$ cat src/rtl/icache_fill_responder_if.sv
// Instruction-fill bus between per-CPU icache requesters, the responder and the instruction RAM port.
// slave = responder view; master = environment (CPUs, RAM, data-side arbiter) view.
interface icache_fill_responder_if #(
  parameter int CPUS       = 2,
  parameter int RAMSTATE_W = 2
);
  logic [CPUS-1:0]       iREN;
  logic [CPUS*32-1:0]    iaddr;
  logic [CPUS-1:0]       iwait;
  logic [CPUS*32-1:0]    iload;
  logic                  dbusy;
  logic                  ramREN;
  logic [31:0]           ramaddr;
  logic [31:0]           ramload;
  logic [RAMSTATE_W-1:0] ramstate;
  logic                  ierr;

  modport slave (
    input  iREN, iaddr, dbusy, ramload, ramstate,
    output iwait, iload, ramREN, ramaddr, ierr
  );

  modport master (
    output iREN, iaddr, dbusy, ramload, ramstate,
    input  iwait, iload, ramREN, ramaddr, ierr
  );
endinterface

$ cat src/rtl/icache_fill_responder.sv
// Round-robin responder for icache fill requests: one instruction RAM read at a time,
// answered with a single-cycle iwait-low pulse to the granted CPU.
module icache_fill_responder #(
  parameter int CPUS       = 2,
  parameter int RAMSTATE_W = 2
) (
  input logic                    CLK,
  input logic                    RST,
  icache_fill_responder_if.slave bus
);
  localparam int IDW = (CPUS > 1) ? $clog2(CPUS) : 1;

  typedef enum logic [1:0] {IDLE, FETCH, DONE} state_t;
  typedef enum logic [RAMSTATE_W-1:0] {RAM_FREE, RAM_BUSY, RAM_ACCESS, RAM_ERROR} ram_t;

  state_t              state_q, state_n;
  logic [IDW-1:0]      ptr_q, ptr_n;
  logic [IDW-1:0]      gnt_q, gnt_n;
  logic [31:0]         addr_q, addr_n;
  logic [31:0]         data_q, data_n;
  logic                ierr_q, ierr_n;

  logic [CPUS-1:0][31:0] addr_v;
  logic [CPUS-1:0][31:0] load_c;
  logic [CPUS-1:0]       wait_c;
  logic                  ren_c;
  logic                  found;
  logic [IDW-1:0]        pick;
  logic [IDW-1:0]        cand;

  assign addr_v      = bus.iaddr;
  assign bus.iload   = load_c;
  assign bus.iwait   = wait_c;
  assign bus.ramREN  = ren_c;
  assign bus.ramaddr = addr_q;
  assign bus.ierr    = ierr_q;

  // First requester at or after the pointer, wrapping past CPUS-1.
  always_comb begin
    found = 1'b0;
    pick  = ptr_q;
    cand  = '0;
    for (int unsigned i = 0; i < CPUS; i++) begin
      cand = IDW'((32'(ptr_q) + i) % CPUS);
      if (!found && bus.iREN[cand]) begin
        found = 1'b1;
        pick  = cand;
      end
    end
  end

  always_comb begin
    state_n = state_q;
    ptr_n   = ptr_q;
    gnt_n   = gnt_q;
    addr_n  = addr_q;
    data_n  = data_q;
    ierr_n  = ierr_q;
    wait_c  = '1;
    load_c  = '0;
    ren_c   = 1'b0;
    case (state_q)
      IDLE: begin
        if (!bus.dbusy && found) begin
          gnt_n   = pick;
          addr_n  = {addr_v[pick][31:2], 2'b00};
          state_n = FETCH;
        end
      end
      FETCH: begin
        ren_c = 1'b1;
        case (bus.ramstate)
          RAM_ACCESS: begin
            data_n  = bus.ramload;
            state_n = DONE;
          end
          RAM_ERROR: begin
            ierr_n  = 1'b1;
            state_n = IDLE;
          end
          default: state_n = FETCH;
        endcase
      end
      DONE: begin
        // Only answer if the requester still wants this exact word; otherwise drop it.
        if (bus.iREN[gnt_q] && (addr_v[gnt_q][31:2] == addr_q[31:2])) begin
          wait_c[gnt_q] = 1'b0;
          load_c[gnt_q] = data_q;
        end
        ptr_n   = (gnt_q == IDW'(CPUS - 1)) ? '0 : gnt_q + 1'b1;
        state_n = IDLE;
      end
      default: state_n = IDLE;
    endcase
  end

  always_ff @(posedge CLK) begin
    if (RST) begin
      state_q <= IDLE;
      ptr_q   <= '0;
      gnt_q   <= '0;
      addr_q  <= '0;
      data_q  <= '0;
      ierr_q  <= 1'b0;
    end else begin
      state_q <= state_n;
      ptr_q   <= ptr_n;
      gnt_q   <= gnt_n;
      addr_q  <= addr_n;
      data_q  <= data_n;
      ierr_q  <= ierr_n;
    end
  end
endmodule

$ cat src/flat_wrapper.sv
// flat-port wrapper written by rule: the top's interface ports become plain ports
module icache_fill_responder_flat 
#(
  parameter int CPUS       = 2,
  parameter int RAMSTATE_W = 2
)
  (CLK, RST, bus_iREN, bus_iaddr, bus_dbusy, bus_ramload, bus_ramstate, bus_iwait, bus_iload, bus_ramREN, bus_ramaddr, bus_ierr);
  icache_fill_responder_if #(.CPUS(CPUS), .RAMSTATE_W(RAMSTATE_W)) bus_i ();
  input logic CLK;
  input logic RST;
  input wire logic [$bits(bus_i.iREN)-1:0] bus_iREN;
  input wire logic [$bits(bus_i.iaddr)-1:0] bus_iaddr;
  input wire logic [$bits(bus_i.dbusy)-1:0] bus_dbusy;
  input wire logic [$bits(bus_i.ramload)-1:0] bus_ramload;
  input wire logic [$bits(bus_i.ramstate)-1:0] bus_ramstate;
  output wire logic [$bits(bus_i.iwait)-1:0] bus_iwait;
  output wire logic [$bits(bus_i.iload)-1:0] bus_iload;
  output wire logic [$bits(bus_i.ramREN)-1:0] bus_ramREN;
  output wire logic [$bits(bus_i.ramaddr)-1:0] bus_ramaddr;
  output wire logic [$bits(bus_i.ierr)-1:0] bus_ierr;
  assign bus_i.iREN = bus_iREN;
  assign bus_i.iaddr = bus_iaddr;
  assign bus_i.dbusy = bus_dbusy;
  assign bus_i.ramload = bus_ramload;
  assign bus_i.ramstate = bus_ramstate;
  assign bus_iwait = bus_i.iwait;
  assign bus_iload = bus_i.iload;
  assign bus_ramREN = bus_i.ramREN;
  assign bus_ramaddr = bus_i.ramaddr;
  assign bus_ierr = bus_i.ierr;
  icache_fill_responder #(.CPUS(CPUS), .RAMSTATE_W(RAMSTATE_W)) u_core (.CLK(CLK), .RST(RST), .bus(bus_i));
endmodule
$ cat config.mk
export PLATFORM = ihp-sg13g2
export DESIGN_NAME = icache_fill_responder_flat
export DESIGN_NICKNAME = d
export VERILOG_FILES = /design/src/rtl/icache_fill_responder_if.sv /design/src/rtl/icache_fill_responder.sv /design/src/flat_wrapper.sv
export SDC_FILE = /design/constraint.sdc
export NUM_CORES = 1
export LEC_CHECK = 0
export BUFFER_PORTS_ARGS = -buffer_cell sg13g2_buf_2
export CAP_MARGIN = 10
export CORE_MARGIN = 20
export CORE_UTILIZATION = 44
export CTS_BUF_LIST = sg13g2_buf_16
export DETAILED_ROUTE_END_ITERATION = 12
export PLACE_DENSITY = 0.75
export REMOVE_ABC_BUFFERS = 1
export SYNTH_ARGS = -nofsm -noshare
export SYNTH_HDL_FRONTEND = slang
export SYNTH_SLANG_ARGS = --single-unit
$ cat constraint.sdc
create_clock -name CLK -period 1.8 [get_ports CLK]
set_input_delay 0.36 -clock CLK [delete_from_list [all_inputs] [get_ports CLK]]
set_output_delay 0.36 -clock CLK [all_outputs]
set_load 0.005 [all_outputs]
# Word level (Yosys, flattened, before mapping)
# Cells that the tools add are included.
# word_totals
ff_bits	67
output_inout_bits	100
input_bits	103
# op_classes
bitwise_logic	2
n_addsub	2
n_reduce_logical	10
n_eq_ne	6
n_mux	26
n_lt_le_gt_ge	5
# ops
cell	n
$mux W32	5
$mux W64	2
$and A64 B64 Y64	1
$demux W32 S1	1
$eq A30 B30 Y1	1
$mux W1	12
$lt A1 B2 Y1 const B	4
$pmux W2 S2	2
$eq A2 B2 Y1 const B	3
$mux W2	3
$reduce_and A2 Y1	3
$logic_and A1 B1 Y1	4
$add A1 B1 Y1 const B	2
$eq A2 B1 Y1 const B	1
$logic_not A1 Y1	2
$logic_not A2 Y1	1
$ne A2 B1 Y1 const B	1
$not A2 Y2	1
$demux W1 S1	1
$ge A1 B1 Y1 const B	1

# Logic depth before layout (Yosys ltp)
# logic_depth
ltp_word	9
depth_mapped	10
mapped_depth_nobuf	5

# Worst setup path after synthesis
# No wires, ideal clock.
# synth_path
path_type	reg2out
from	register u_core.gnt_q
to	output bus_iload[23]
required_time_ps	1440
n_path_buf	5
arrival_time_ps	1296
path_stages_with_launch	11
slack_ps	144
cell_sequence	dfrbpq_1 buf_16 buf_16 mux2_1 xor2_1 nor4_1 nand4_1 buf_4 buf_16 buf_16 nor4_2
# synth_via
elab_chain_len	7
# synth_lines
element	line_no	rtl
start: declaration	icache_fill_responder.sv:18	logic [IDW-1:0] gnt_q, gnt_n;
start signal: assignment	icache_fill_responder.sv:108	gnt_q <= gnt_n;
$lt A1 B2 Y1 (implied by the code) / $ge A1 B1 Y1 (equally long branches)	icache_fill_responder.sv:88	load_c[gnt_q] = data_q;
$logic_and A1 B1 Y1 (implied by the code)	icache_fill_responder.sv:88	
$mux W32 (implied by the code)	icache_fill_responder.sv:88	
$demux W32 S1	icache_fill_responder.sv:88	
$and A64 B64 Y64 (no source line)	n/a	
$mux W64 *	icache_fill_responder.sv:86	if (bus.iREN[gnt_q] && (addr_v[gnt_q][31:2] == addr_q[31:2])) begin
$mux W64 *	icache_fill_responder.sv:62	case (state_q)
end: declaration	flat_wrapper.sv:17	output wire logic [$bits(bus_i.iload)-1:0] bus_iload;
# Every way passes the cells marked *; elsewhere a longest branch is shown, timed or not. The select of a mux whose other input is x is not followed.

# Final worst setup path
# layout_path
from	register u_core.gnt_q
to	output bus_iload[31]
# The elaborated chain is that of the path after synthesis.

==> impl_metrics.json <==
{
  "status": "finished, violations left",
  "violations": "max-fanout violations, negative setup slack",
  "track_usage_pct": 9.90,
  "core-area_sq_um": 20300,
  "root_buffer": "buf_16",
  "metal4_length_microns": 459,
  "final-seq-area_sq_um": 3280,
  "antenna_found_initial": 0,
  "end_kind": "output pin",
  "hold_depth": 2,
  "power.switching_uw": 917,
  "io_buffer_count": 196,
  "placed_cells": 952,
  "power_density_nw_per_um2": 342,
  "final_common_cell": "buf_2",
  "fanout_violations": 1,
  "syn-cell-area_sq_um": 9290,
  "wire_per_inst_microns": 26.1,
  "worstMarginPinSlew_ns": 0.415,
  "drv_cap": 0,
  "rsz0062_at_grt": "yes",
  "rows": 37,
  "pin_count": 203,
  "metal2_length_microns": 13000,
  "synth_cells": 584,
  "grt_pass1_wl_microns": 38300,
  "worstPathRequired_ns": 1.44,
  "reg2reg_from": "u_core.state_q[0]$_SDFFE_PP0P_",
  "drtIter0Drc": 273,
  "ys.flop_type": "dfrbpq_1",
  "grt_pass1_vias": 5628,
  "n_antenna_cell": 0,
  "fillers": 994,
  "taps": 0,
  "r2r_cells": 6,
  "hpwl_microns": 20700,
  "synth_seq_cells": 67,
  "rr_endpoint": "u_core.data_q[10]$_SDFFE_PP0P_",
  "worst_setup_path_start_kind": "register",
  "swShare_pct": 19.2,
  "p_comb_share_pct": 14.3,
  "max-slew-margin-rel_pct": 83.4,
  "fin_crit_sh_pct": 125,
  "internal-power_mw": 3.86,
  "reg2reg_setup_slack_ns": 0.53,
  "multi_input_area_sq_um": 5370,
  "utilization_pct": 68.9,
  "path_class": "reg2out",
  "period_needed_ns": 2.26,
  "cts_buffer_depth": 2,
  "arrival_ns": 1.90,
  "stdcell_count": 987,
  "drive_above_1_share_pct": 36.6,
  "synth_cell_types": 28,
  "htree_levels": 4,
  "dieHeight_microns": 185,
  "avgSynthCellArea_sq_um": 15.9,
  "setup_viol": 66,
  "wl_metal3_microns": 12300,
  "clock_skew_ns": 0.00840,
  "vias_per_cell": 5.43,
  "fmax_mhz": 443,
  "dr.pass1.iters": 4,
  "drv_slew": 0,
  "place_congestion": 0.599,
  "pwr-share-clk_pct": 40.4,
  "yosysSeqAreaShare_pct": 35.3,
  "cts_sinks": 67,
  "hp-start": "u_core.bus.ierr$_SDFFE_PP0P_",
  "worstHoldEndpoint": "u_core.bus.ierr$_SDFFE_PP0P_",
  "fin_nets": 1079,
  "gr-total-overflow": 0,
  "worstSkewPairLatency_ns": 0.21,
  "clk_pin_slew_ns": 0.02,
  "ant_nets": 0,
  "mostFrequentLayoutCells": "buf_2 (221), buf_1 (100), nor2_1 (68)",
  "cts_tree": "built",
  "via_count": 5355,
  "crit_fanout": 8,
  "p_total_mw": 4.77,
  "hold_path.class": "reg2reg",
  "die_w_microns": 185,
  "power_frac_seq_pct": 45.2,
  "die_area_sq_um": 34300,
  "start_util_pct": 45.8,
  "area_delta_synth_final_pct": 50.4,
  "worst_slack_ns": -0.459,
  "hold_viol_final": 0,
  "cts_inserted_buffers": 17,
  "ctsHoldBuffers": 0,
  "grt_max_degree": 17,
  "totalWireLength_microns": 25800,
  "drc": 0,
  "p_leak_nw": 499,
  "yosys_warnings": 1,
  "peakVddDrop_mv": 9.08
}
==> power by group through the flow <==
stage,registers [mW],clock network [mW],logic (mW)
6_report,2.16,1.93,0.685
5_1_grt,2.17,2.02,0.739
4_1_cts,2.16,1.95,0.672
3_5_place_dp,2.17,0,0.651
3_3_place_gp,2.17,0,0.629
2_1_floorplan,2.17,0,0.294
==> cells in the mapped netlist (4+ instances only) <==
master    count  area (sq um)
buf_1        41           298
nor2b_1       4          36.3
nand2_1      67           486
buf_16        7           318
nor3_1       31           281
nor4_1       28           305
dfrbpq_1     67          3280
xor2_1       25           363
nand3_1      65           590
buf_2         8          72.6
nand2b_1      4          36.3
mux2_1       59          1070
buf_4        10           145
a21oi_1      37           336
nor2_1       68           494
nor4_2       42           914
xnor2_1       6          87.1
==> layer usage <==
metal	vias to the layer above	track usage (%)	share of wire [%]
Metal5	-	0	0.031
Metal2	2413	23.3	50
Metal1	2846	-	-
Metal4	2	0.172	1.8
Metal3	94	16.8	48
==> layout make-up <==
type | count | share of cell area [%]
Clock buffer | 17 | 5.52
Tie cell | 69 | 3.59
Inverter | 2 | 0.0779
Timing Repair Buffer | 374 | 28.3
Multi-Input combinational cell | 445 | 38.5
Clock inverter | 13 | 0.507
Sequential cell | 67 | 23.5
==> sequential cells by signal, indices dropped and copies added (netlist names) <==
register and flops:
u_core.gnt_q 1, u_core.ptr_q 1, u_core.data_q 32, u_core.state_q 2
u_core.bus.ierr 1, u_core.bus.ramaddr 30
==> critical path: stages, from the launching register on <==
cell	delay (ns)
dfrbpq_2	0.26
buf_8	0.12
mux2_1	0.18
xor2_1	0.12
nor4_2	0.19
nand4_1	0.18
buf_4	0.16
buf_8	0.10
buf_8	0.08
nor4_2	0.16
buf_2	0.13
==> repair_timing <==
item,CTS,global route
endpoints found under the hold margin,0,0
pin swaps,21,13
setup buffers,5,0
setup endpoints to repair,66,66
gates resized for setup,52,8
==> kinds of logic after synthesis <==
group | count (synthesis) | share of synthesized area [%]
simple gates | 317 | 34.8
buf+inv | 70 | 9.59
flops | 67 | 35.3
mux | 59 | 11.5
compound gates | 38 | 3.73
xor+xnor | 31 | 4.84
other cells | 2 | 0.156
==> how the worst max path moves through the flow <==
stage / startpoint / to / cells past startpoint
global route: u_core.gnt_q$_SDFFE_PP0P_ / bus_iload[31] / 10
CTS: u_core.gnt_q$_SDFFE_PP0P_ / bus_iload[52] / 10
global placement: u_core.gnt_q$_SDFFE_PP0P_ / bus_iload[15] / 10
detailed placement: u_core.gnt_q$_SDFFE_PP0P_ / bus_iload[21] / 10
floorplan: u_core.gnt_q$_SDFFE_PP0P_ / bus_iwait[0] / 5
finish: u_core.gnt_q$_SDFFE_PP0P_ / bus_iload[31] / 10
==> metrics by stage <==
step / cell area (sq um) / worst slack [ns] / hold WS (ns) / TNS [ns]
detailed placement: 12500 / -0.372 / 0.283 / -21.10
finish: 14000 / -0.459 / 0.290 / -26.25
floorplan: 8890 / -2.68 / 0.271 / -174.74
CTS: 13900 / -0.433 / 0.291 / -26.49
global route: 14000 / -0.595 / 0.290 / -34.78
global placement: 12500 / -0.350 / 0.279 / -19.37
Note: power is estimated with default switching activity, not from simulation.
